<file path="src/rtl/direction_pulse_gen.sv">
// Four raw direction buttons -> synchronised, debounced levels -> per-axis
// press-and-hold auto-repeat FSMs producing one-cycle cursor step pulses.

module dpg_debounce #(
  parameter int DEBOUNCE_CYCLES = 4
) (
  input  logic clock,
  input  logic reset,
  input  logic raw,
  output logic level
);
  localparam int CW = $clog2(DEBOUNCE_CYCLES + 1);
  localparam logic [CW-1:0] LAST = CW'(DEBOUNCE_CYCLES - 1);

  logic          meta, sync;
  logic [CW-1:0] cnt;

  always_ff @(posedge clock) begin
    if (!reset) begin
      meta  <= 1'b0;
      sync  <= 1'b0;
      cnt   <= '0;
      level <= 1'b0;
    end else begin
      meta <= raw;
      sync <= meta;
      if (sync == level) begin
        cnt <= '0;
      end else if (cnt == LAST) begin
        level <= ~level;
        cnt   <= '0;
      end else begin
        cnt <= cnt + 1'b1;
      end
    end
  end
endmodule

module dpg_axis #(
  parameter int REPEAT_DELAY = 10,
  parameter int REPEAT_RATE  = 3
) (
  input  logic clock,
  input  logic reset,
  input  logic enable,
  input  logic repeat_en,
  input  logic inc_lvl,
  input  logic dec_lvl,
  output logic step_inc,
  output logic step_dec
);
  localparam int TMAX = (REPEAT_DELAY > REPEAT_RATE) ? REPEAT_DELAY : REPEAT_RATE;
  localparam int TW   = $clog2(TMAX);
  localparam logic [TW-1:0] DELAY_LD = TW'(REPEAT_DELAY - 1);
  localparam logic [TW-1:0] RATE_LD  = TW'(REPEAT_RATE - 1);

  typedef enum logic [1:0] {IDLE, DELAY, REPEAT, HOLD} state_t;

  state_t        state, state_nxt;
  // Direction encoded {inc, dec}; both-held collapses to 00 (no movement).
  logic [1:0]    dir, lat, lat_nxt, pulse_nxt;
  logic [TW-1:0] tmr, tmr_nxt;

  always_ff @(posedge clock) begin
    if (!reset) begin
      state    <= IDLE;
      dir      <= 2'b00;
      lat      <= 2'b00;
      tmr      <= '0;
      step_inc <= 1'b0;
      step_dec <= 1'b0;
    end else begin
      state    <= state_nxt;
      dir      <= {inc_lvl & ~dec_lvl, dec_lvl & ~inc_lvl};
      lat      <= lat_nxt;
      tmr      <= tmr_nxt;
      step_inc <= pulse_nxt[1];
      step_dec <= pulse_nxt[0];
    end
  end

  always_comb begin
    state_nxt = state;
    lat_nxt   = lat;
    tmr_nxt   = tmr;
    pulse_nxt = 2'b00;
    if (!enable) begin
      state_nxt = IDLE;
    end else begin
      case (state)
        IDLE: begin
          if (dir != 2'b00) begin
            pulse_nxt = dir;
            lat_nxt   = dir;
            tmr_nxt   = DELAY_LD;
            state_nxt = DELAY;
          end
        end
        DELAY: begin
          if (dir != lat) begin
            state_nxt = IDLE;
          end else if (tmr == '0) begin
            // repeat_en only matters at this decision point
            if (repeat_en) begin
              pulse_nxt = dir;
              tmr_nxt   = RATE_LD;
              state_nxt = REPEAT;
            end else begin
              state_nxt = HOLD;
            end
          end else begin
            tmr_nxt = tmr - 1'b1;
          end
        end
        REPEAT: begin
          if (dir != lat) begin
            state_nxt = IDLE;
          end else if (tmr == '0) begin
            pulse_nxt = dir;
            tmr_nxt   = RATE_LD;
          end else begin
            tmr_nxt = tmr - 1'b1;
          end
        end
        HOLD: begin
          if (dir != lat) state_nxt = IDLE;
        end
        default: state_nxt = IDLE;
      endcase
    end
  end
endmodule

module direction_pulse_gen #(
  parameter int DEBOUNCE_CYCLES = 4,
  parameter int REPEAT_DELAY    = 10,
  parameter int REPEAT_RATE     = 3
) (
  input  logic clock,
  input  logic reset,
  input  logic enable,
  input  logic repeat_en,
  input  logic btn_left,
  input  logic btn_right,
  input  logic btn_up,
  input  logic btn_down,
  output logic x_inc,
  output logic x_dec,
  output logic y_inc,
  output logic y_dec
);
  localparam int NUM_BTN = 4;

  // Button order: 0 left, 1 right, 2 up, 3 down.
  logic [NUM_BTN-1:0] raw, deb;
  assign raw = {btn_down, btn_up, btn_right, btn_left};

  for (genvar g = 0; g < NUM_BTN; g++) begin : g_btn
    dpg_debounce #(.DEBOUNCE_CYCLES(DEBOUNCE_CYCLES)) u_deb (
      .clock (clock),
      .reset (reset),
      .raw   (raw[g]),
      .level (deb[g])
    );
  end

  dpg_axis #(.REPEAT_DELAY(REPEAT_DELAY), .REPEAT_RATE(REPEAT_RATE)) u_x (
    .clock     (clock),
    .reset     (reset),
    .enable    (enable),
    .repeat_en (repeat_en),
    .inc_lvl   (deb[1]),
    .dec_lvl   (deb[0]),
    .step_inc  (x_inc),
    .step_dec  (x_dec)
  );

  dpg_axis #(.REPEAT_DELAY(REPEAT_DELAY), .REPEAT_RATE(REPEAT_RATE)) u_y (
    .clock     (clock),
    .reset     (reset),
    .enable    (enable),
    .repeat_en (repeat_en),
    .inc_lvl   (deb[3]),
    .dec_lvl   (deb[2]),
    .step_inc  (y_inc),
    .step_dec  (y_dec)
  );
endmodule

</file>
<file path="config.mk">
export PLATFORM = ihp-sg13g2
export DESIGN_NAME = direction_pulse_gen
export DESIGN_NICKNAME = d
export VERILOG_FILES = /design/src/rtl/direction_pulse_gen.sv
export SDC_FILE = /design/constraint.sdc
export NUM_CORES = 1
export LEC_CHECK = 0
export ABC_CLOCK_PERIOD_IN_PS = 3400
export BUFFER_PORTS_ARGS = -buffer_cell sg13g2_buf_4
export CAP_MARGIN = 20
export CORE_AREA = 18 18 165 139
export DETAILED_ROUTE_END_ITERATION = 16
export DIE_AREA = 0 0 183 157
export GPL_TIMING_DRIVEN = 0
export PLACE_DENSITY = 0.5
export RECOVER_POWER = 100
export REMOVE_ABC_BUFFERS = 1
export SKIP_CTS_REPAIR_TIMING = 1
export SYNTH_ARGS = -nofsm -noshare
export SYNTH_HDL_FRONTEND = slang
export SYNTH_HIERARCHICAL = 1
export SYNTH_SLANG_ARGS = --single-unit
</file>
<file path="constraint.sdc">
create_clock -name clock -period 3.4 [get_ports clock]
set_clock_uncertainty 0.1 [all_clocks]
set_input_delay 0.51 -clock clock [delete_from_list [all_inputs] [get_ports clock]]
set_output_delay 0.51 -clock clock [all_outputs]
set_load 0.01 [all_outputs]
</file>
<file path="ihp-sg13g2_excerpts/config.mk">
# Some lines of ihp-sg13g2/config.mk
# The design's config.mk overrides what is set with ?=.
export DONT_USE_CELLS += \
sg13g2_lgcp_1 \
sg13g2_sighold \
sg13g2_slgcp_1 \
sg13g2_dfrbp_2
export IO_PLACER_V ?= Metal2
export IO_PLACER_H ?= Metal3
export MIN_ROUTING_LAYER    ?= Metal2
export MAX_ROUTING_LAYER    ?= Metal5
</file>
<file path="ihp-sg13g2_excerpts/tech.lef">
# Some lines of ihp-sg13g2/lef/sg13g2_tech.lef
LAYER Metal2
  TYPE ROUTING ;
  DIRECTION VERTICAL ;
  PITCH 0.48 ;
  WIDTH 0.20 ;
END Metal2
LAYER Metal3
  TYPE ROUTING ;
  DIRECTION HORIZONTAL ;
  PITCH 0.42 ;
  WIDTH 0.20 ;
END Metal3
LAYER Metal4
  TYPE ROUTING ;
  DIRECTION VERTICAL ;
  PITCH 0.48 ;
  WIDTH 0.20 ;
END Metal4
LAYER Metal5
  TYPE ROUTING ;
  DIRECTION HORIZONTAL ;
  PITCH 0.42 ;
  WIDTH 0.20 ;
END Metal5
# Some lines of ihp-sg13g2/lef/sg13g2_stdcell.lef
SITE CoreSite
  CLASS CORE ;
  SIZE 0.48 BY 3.78 ;
END CoreSite
</file>
<file path="ihp-sg13g2_excerpts/setRC.tcl">
# Some lines of ihp-sg13g2/setRC.tcl
# kohm/um and pF/um, for estimates until the routed wires are extracted.
set_layer_rc -layer Metal2 -resistance 2.53519E-03 -capacitance 1.69121E-04
set_layer_rc -layer Metal3 -resistance 1.54329E-03 -capacitance 1.82832E-04
set_layer_rc -layer Metal4 -resistance 6.31424E-04 -capacitance 1.66454E-04
set_layer_rc -layer Metal5 -resistance 6.84051E-04 -capacitance 8.57431E-05
set_wire_rc -signal -resistance 2.07259E-03 -capacitance 1.73072E-04
set_wire_rc -clock -resistance 2.48603E-03 -capacitance 1.44812E-04
</file>
<file path="ihp-sg13g2_excerpts/cells.lib">
/* An excerpt, not the whole library; the values are those that the flow read. It holds, for a
   selection of cell families, the type with the most instances after synthesis. Some cells of the
   worst setup path after synthesis are included. Delay tables are given for some arcs of that path,
   cut to the rows and columns near its slews and loads. Further tables are examples, with their
   first few index points only. Other cells, attributes and tables are omitted. */
/* ihp-sg13g2/lib/sg13g2_stdcell_typ_1p20V_25C.lib */
library (sg13g2_stdcell_typ_1p20V_25C) {
  delay_model : table_lookup;
  capacitive_load_unit (1,pf);
  leakage_power_unit : "1pW";
  time_unit : "1ns";
  voltage_unit : "1V";
  nom_temperature : 25;
  nom_voltage : 1.2;
  operating_conditions (sg13g2_stdcell_typ_1p20V_25C) {
    process : 1;
    temperature : 25;
    voltage : 1.2;
  }
  power_lut_template (POWER_7x7ds1) {
    variable_1 : input_transition_time;
    variable_2 : total_output_net_capacitance;
  }
  lu_table_template (TIMING_DELAY_7x7ds1) {
    variable_1 : input_net_transition;
    variable_2 : total_output_net_capacitance;
  }
  power_lut_template (passive_POWER_7x1ds1) {
    variable_1 : input_transition_time;
  }
  cell (sg13g2_and2_1) {
    area : 9.072;
    cell_leakage_power : 137.61;
    pin (X) {
      direction : "output";
      function : "(A*B)";
      internal_power () {
        related_pin : "B";
        rise_power (POWER_7x7ds1) {
          index_1 ("0.0186, 0.0966, 0.174");
          index_2 ("0.001, 0.0234, 0.039");
          values ( \
            "0.00794628, 0.00835555, 0.00835794", \
            "0.00769558, 0.00806195, 0.00815991", \
            "0.00764991, 0.00795531, 0.00799066" \
          );
        }
      }
    }
    pin (A) {
      direction : "input";
      capacitance : 0.00254256;
    }
    pin (B) {
      direction : "input";
      capacitance : 0.00253612;
    }
  }
  cell (sg13g2_dfrbpq_1) {
    area : 48.9888;
    cell_leakage_power : 510.516;
    pin (Q) {
      direction : "output";
      function : "IQ";
    }
    pin (CLK) {
      direction : "input";
      capacitance : 0.00276968;
      internal_power () {
        rise_power (passive_POWER_7x1ds1) {
          index_1 ("0.0186, 0.0966");
          values ( \
            "0.0110468, 0.0106605" \
          );
        }
      }
    }
    pin (D) {
      direction : "input";
      capacitance : 0.00141962;
    }
    pin (RESET_B) {
      direction : "input";
      capacitance : 0.00508666;
    }
    ff (IQ,IQN) {
      clear : "RESET_B'";
      clocked_on : "CLK";
      next_state : "D";
    }
  }
  cell (sg13g2_inv_1) {
    area : 5.4432;
    cell_leakage_power : 63.0032;
    pin (Y) {
      direction : "output";
      function : "!(A)";
      timing () {
        related_pin : "A";
        timing_sense : negative_unate;
        timing_type : combinational;
        cell_fall (TIMING_DELAY_7x7ds1) {
          index_1 ("0.0186, 0.0966, 0.174");
          index_2 ("0.001, 0.0234, 0.039");
          values ( \
            "0.0198838, 0.0721482, 0.106608", \
            "0.0396842, 0.11785, 0.155482", \
            "0.0504068, 0.151895, 0.196172" \
          );
        }
      }
    }
    pin (A) {
      direction : "input";
      capacitance : 0.00286745;
    }
  }
  cell (sg13g2_nand2_1) {
    area : 7.2576;
    cell_leakage_power : 81.2456;
    pin (Y) {
      direction : "output";
      function : "!(A*B)";
    }
    pin (A) {
      direction : "input";
      capacitance : 0.00288593;
    }
    pin (B) {
      direction : "input";
      capacitance : 0.00297812;
    }
  }
  cell (sg13g2_nand4_1) {
    area : 10.8864;
    pin (Y) {
      direction : "output";
      function : "!(A*B*C*D)";
      timing () {
        related_pin : "B";
        timing_sense : negative_unate;
        timing_type : combinational;
        cell_fall (TIMING_DELAY_7x7ds1) {
          index_1 ("0.0186, 0.0966, 0.174");
          index_2 ("0.001, 0.0234");
          values ( \
            "0.0712232, 0.249198", \
            "0.0971045, 0.281225", \
            "0.115536, 0.311595" \
          );
        }
      }
    }
    pin (A) {
      direction : "input";
      capacitance : 0.00287103;
    }
    pin (B) {
      direction : "input";
      capacitance : 0.00301034;
    }
    pin (C) {
      direction : "input";
      capacitance : 0.00302907;
    }
    pin (D) {
      direction : "input";
      capacitance : 0.00299934;
    }
  }
  cell (sg13g2_nor3_1) {
    area : 9.072;
    cell_leakage_power : 95.0841;
    pin (Y) {
      direction : "output";
      function : "!(A+B+C)";
      timing () {
        related_pin : "A";
        timing_sense : negative_unate;
        timing_type : combinational;
        cell_rise (TIMING_DELAY_7x7ds1) {
          index_1 ("0.0186, 0.0966, 0.174");
          index_2 ("0.001, 0.0234");
          values ( \
            "0.0767666, 0.275602", \
            "0.10234, 0.302984", \
            "0.117871, 0.324683" \
          );
        }
      }
    }
    pin (A) {
      direction : "input";
      capacitance : 0.00301098;
    }
    pin (B) {
      direction : "input";
      capacitance : 0.00302226;
    }
    pin (C) {
      direction : "input";
      capacitance : 0.00289876;
    }
  }
  cell (sg13g2_o21ai_1) {
    area : 9.072;
    pin (Y) {
      direction : "output";
      function : "!((A1+A2)*B1)";
      timing () {
        related_pin : "A1";
        timing_sense : negative_unate;
        timing_type : combinational;
        cell_rise (TIMING_DELAY_7x7ds1) {
          index_1 ("0.0186, 0.0966");
          index_2 ("0.001, 0.0234");
          values ( \
            "0.0668415, 0.223627", \
            "0.0953483, 0.256032" \
          );
        }
      }
    }
    pin (A1) {
      direction : "input";
      capacitance : 0.00337155;
    }
    pin (A2) {
      direction : "input";
      capacitance : 0.0033406;
    }
    pin (B1) {
      direction : "input";
      capacitance : 0.00320963;
    }
  }
}
</file>
# After elaboration in Yosys (flattened, before gate mapping)
# Cells that the tools add are included.
# Widths: inputs -> output; s select.
# op_classes
addsub	6
n_eq_ne	28
n_mux	38
n_bitwise	13
reduce_logical	25
# ops
cell	n
$mux 4	11
$mux 2	20
$pmux 2 s3	4
$pmux 4 s3	2
$add 3x1->3 const B	4
$eq 3x2->1 const B	4
$reduce_and 3->1	4
$reduce_and 6->1	2
$reduce_or 3->1	4
$reduce_and 2->1	5
$not 1->1	9
$eq 2x2->1 const B	4
$logic_not 4->1	2
$ne 2x1->1 const B	4
$ne 2x2->1 const B	4
$sub 4x1->4 const B	2
$ne 3x1->1 const B	2
$ne 3x3->1 const B	2
$reduce_bool 3->1	2
$and 1x1->1	4
$eq 1x1->1	4
$eq 2x1->1 const B	2
$logic_not 2->1	2
$ne 2x2->1	2
other kinds (3)	5
# totals
reg_bits	48
wordCells	138

# Logic depth before layout (Yosys ltp)
# logic_depth
word_depth	4
ltp_mapped	6

# Modules after synthesis
# Netlist, hierarchy kept.
# modules_own_cells
mod	n_inst	cells_each	area_each_um2	seq_area_each_um2
dpg_axis	2	75	1202.9	587.9
dpg_debounce	4	21	457.2	293.9

# Least setup slack after synthesis
# Ideal clock, no wire load.
# synth_path
path_kind	input to register
start	in enable
end	reg u_x.tmr[2]
setup_ps	128
arrival_time_ps	1091
setup_slack_ps	2082
cell_stages	5
path_buffers	0
path_cell_list	inv_1 > nor3_1 > nand4_1 > or2_1 > o21ai_1
# synth_via
elab_chain_cells	1
# synth_lines
item	line	rtl
start: declaration	141	input logic enable,
$reduce_and 6->1 (no source line)	-	
end signal: assignment	76	tmr <= tmr_nxt;
end: declaration	62	logic [TW-1:0] tmr, tmr_nxt;
# No other way between the ends.
# A chain may end at the register's enable or synchronous reset.

# Worst setup path in the final report
# layout_path
start	in enable
end	reg u_x.tmr[3]
# The elaborated chain is that of the path after synthesis.

# The excerpt's cells in the synthesized netlist
# synth_cells_by_type
lib_cell	n	area_um2
dfrbpq_1	48	2351.5
and2_1	32	290.3
inv_1	18	98.0
nand2_1	16	116.1
nor3_1	14	127.0
o21ai_1	14	127.0
nand4_1	4	43.5
types not in the excerpt (17)	88	1081.4
total	234	4234.8

# Worst setup path after synthesis, arc by arc
# Ideal clock, no wire load.
# synth_launch
path_kind	input to register
input_arrival_ns	0.5100
# synth_path_arcs
lib_cell	arc	edges	input_slew_ns	load_cap_pF	cell_delay_ns
inv_1	A->Y	rise->fall	0.0000	0.0030	0.0194
nor3_1	A->Y	fall->rise	0.0128	0.0031	0.0936
nand4_1	B->Y	rise->fall	0.0810	0.0170	0.2222
or2_1	A->X	fall->fall	0.2196	0.0063	0.1675
o21ai_1	A1->Y	fall->rise	0.0414	0.0014	0.0780
# synth_capture
arrival_time_ns	1.0907
required_ns	3.1723
setup_slack_ns	2.0816

==> metrics.cfg <==
[synthesis]
seq_area_frac_synth=0.555
synth_cells=234
synthTopCellsByArea=dfrbpq_1 56%, and2_1 6.9%, xnor2_1 4.1%, nor4_2 3.1%, nand3b_1 3.0%
synth_area_per_cell_um2=18.1
yosysUniqueCellTypes=24
ys_ff_latch=48
yosysTopAreaCell=dfrbpq_1
yosysWarnings=9
synthesis.area_um2=4230
synthDominantCellAreaShare=0.555

[final_layout]
drive_above_1_share=0.0598
fin_nets=311
finalInstanceArea_um2=4850
n_antenna_cell=0
final_cell_mix=48 x dfrbpq_1, 48 x tiehi, 32 x and2_1
fill_cells=1164
syn2layout_area_growth_pct=14.6

[grt]
antenna_found_initial=0
grt_pass1_vias=1613
grt_max_degree=9
grt_use_total=0.0283
grt_overflow=0
grt_pass1_wl_um=8890

[floorplanning]
num_rows=31
io_pins=12
die_x_um=183
core_area_um2=17200
start_util=0.247
dieArea_um2=28700
taps=0
die_h_um=157

[routing]
dr_wl_metal3_um=2740
drt-vias-per-instance=5.23
wl_per_cell_um=17.9
routed_wl_um=5400
postRouteAntennaNets=0
wl_metal2_um=2610
drt_iter0_drc=70
drt_first_pass_iters=4
wl_metal4_um=43
drc=0
routed-via-count=1575

[clock_tree]
clock_latency_ns=0.17
cts_buffers=9
cts_tree=done
clk_pin_slew_ns=0.03
htreeDepth=3
root_buffer=buf_8
numClockSinks=48
cts_max_path_buffers=2

[timing]
fmax_ghz=0.722
rsz0062_at_grt=false
period_share=0.407
setup_viol=0
slew_headroom=0.819
whs_ns=0.157
slew_violations=0
drv_fanout=0
min_period_ns=1.38
max_slew.worst_pin.slew_ns=0.453
hold_viol_final=0
setup_tns_ns=0
setup_slack_ns=2.02

[setup_path]
path_class=input pin to register
startpoint_type=input pin
reg2reg_depth=6
r2r_start=u_y/state[0]
rr_endpoint=u_y/tmr[3]
critPathRequiredTime_ns=3.35
cp.arrival_ns=1.34
r2r_slack_ns=2.04
cp_max_fo=6
setup.worst_path.end_class=register

[power_and_ir_drop]
leakage_nw=783
switching_share=0.134
seqPwrFrac=0.686
power.internal_mw=0.974
power_density_nw_per_um2=232
p_sw_mw=0.151
clkPwrFrac=0.291
comb_power_share=0.023
peakVddDrop_uv=2250

[placed_design]
hpwl_um=3990
placed_area_um2=4700
gp_routability_congestion=0.455
io_buffers=11
pre_cts_slack_ns=1.83

[min_path]
holdCritPathClass=register to register
hp-start=g_btn[1].u_deb/meta
hold_path_depth=1
min_to=g_btn[1].u_deb/sync

[run]
drv_cap=0

[outcome]
status=completed

==> cells by family after synthesis <==
family / Yosys count / synth area share
and+or+nand+nor: 110 / 0.260
AOI/OAI and AO/OA: 28 / 0.0617
buffers and inverters: 20 / 0.0343
other: 6 / 0.0103
muxes: 4 / 0.0171
DFF: 48 / 0.555
xor gates and xnor gates: 18 / 0.0617
==> power by group through the flow <==
| stage | Clock [mW] | Sequential [mW] | Combinational (mW) |
|---|---|---|---|
| 2_1_floorplan | 0 | 0.779 | 0.0143 |
| 3_3_place_gp | 0 | 0.779 | 0.0249 |
| 3_5_place_dp | 0 | 0.779 | 0.0267 |
| 4_1_cts | 0.340 | 0.772 | 0.0268 |
| 5_1_grt | 0.361 | 0.772 | 0.0300 |
| 6_report | 0.327 | 0.772 | 0.0258 |
==> final cells by class <==
type                    count  area (um2)  share of cell area
clock buffers               9         212              0.0437
inverters                  18        98.0              0.0202
tie cells                  48         348              0.0718
multi-input cells         160        1640               0.338
repair buffers             18         203              0.0419
flip-flops and latches     48        2350               0.484
==> registers in the layout, indices dropped and copies added (netlist names), 2 cells and up <==
name,count
u_y/lat,2
g_btn.u_deb/cnt,12
u_x/state,2
u_y/state,2
u_y/dir,2
u_x/tmr,4
u_x/lat,2
u_x/dir,2
g_btn.u_deb/level,4
g_btn.u_deb/sync,4
u_y/tmr,4
g_btn.u_deb/meta,4
==> worst max-delay path, cell delays in order <==
cell	delay, ns
buf_4	0.08
inv_1	0.04
nor3_1	0.13
nand4_1	0.29
nor4_1	0.20
o21ai_1	0.10
==> cell usage after synthesis <==
| library cell | count |
|---|---|
| nand3_1 | 4 |
| nor4_1 | 6 |
| tiehi | 6 |
| nand2b_1 | 4 |
| and2_1 | 32 |
| and3_1 | 2 |
| xnor2_1 | 12 |
| xor2_1 | 6 |
| nand3b_1 | 10 |
| mux2_1 | 4 |
| nor3_1 | 14 |
| a21oi_1 | 12 |
| inv_1 | 18 |
| nor4_2 | 6 |
| dfrbpq_1 | 48 |
| or2_2 | 2 |
| nor2b_1 | 2 |
| a21o_1 | 2 |
| nand2_1 | 16 |
| or2_1 | 2 |
| nand4_1 | 4 |
| nor2_1 | 6 |
| o21ai_1 | 14 |
| buf_8 | 2 |
==> through the flow <==
step | total power, mW | cells | util
finish | 1.13 | 301 | 0.283
global route | 1.16 | 301 | 0.283
CTS | 1.14 | 301 | 0.287
detailed placement | 0.806 | 292 | 0.274
global placement | 0.804 | 285 | 0.271
floorplan | 0.793 | 274 | -
==> how the worst max path moves through the flow <==
stage	startpoint	to	slack (ns)	cells past startpoint
finish	enable	u_x/tmr[3]	2.02	6
global route	u_y/state[0]	u_y/tmr[3]	1.87	6
CTS	enable	u_y/tmr[3]	2.02	6
detailed placement	enable	u_y/tmr[3]	1.83	6
global placement	enable	u_y/tmr[3]	1.81	6
floorplan	enable	u_x/tmr[2]	2.08	5
==> metal layers <==
layer	GRT usage	vias to the layer above	part of all wire
Metal2	0.0574	655	0.48
Metal4	0	0	0.0080
Metal3	0.0555	6	0.51
Metal1	-	914	-
Metal5	0	-	0
(Power assumes the default switching activity.)
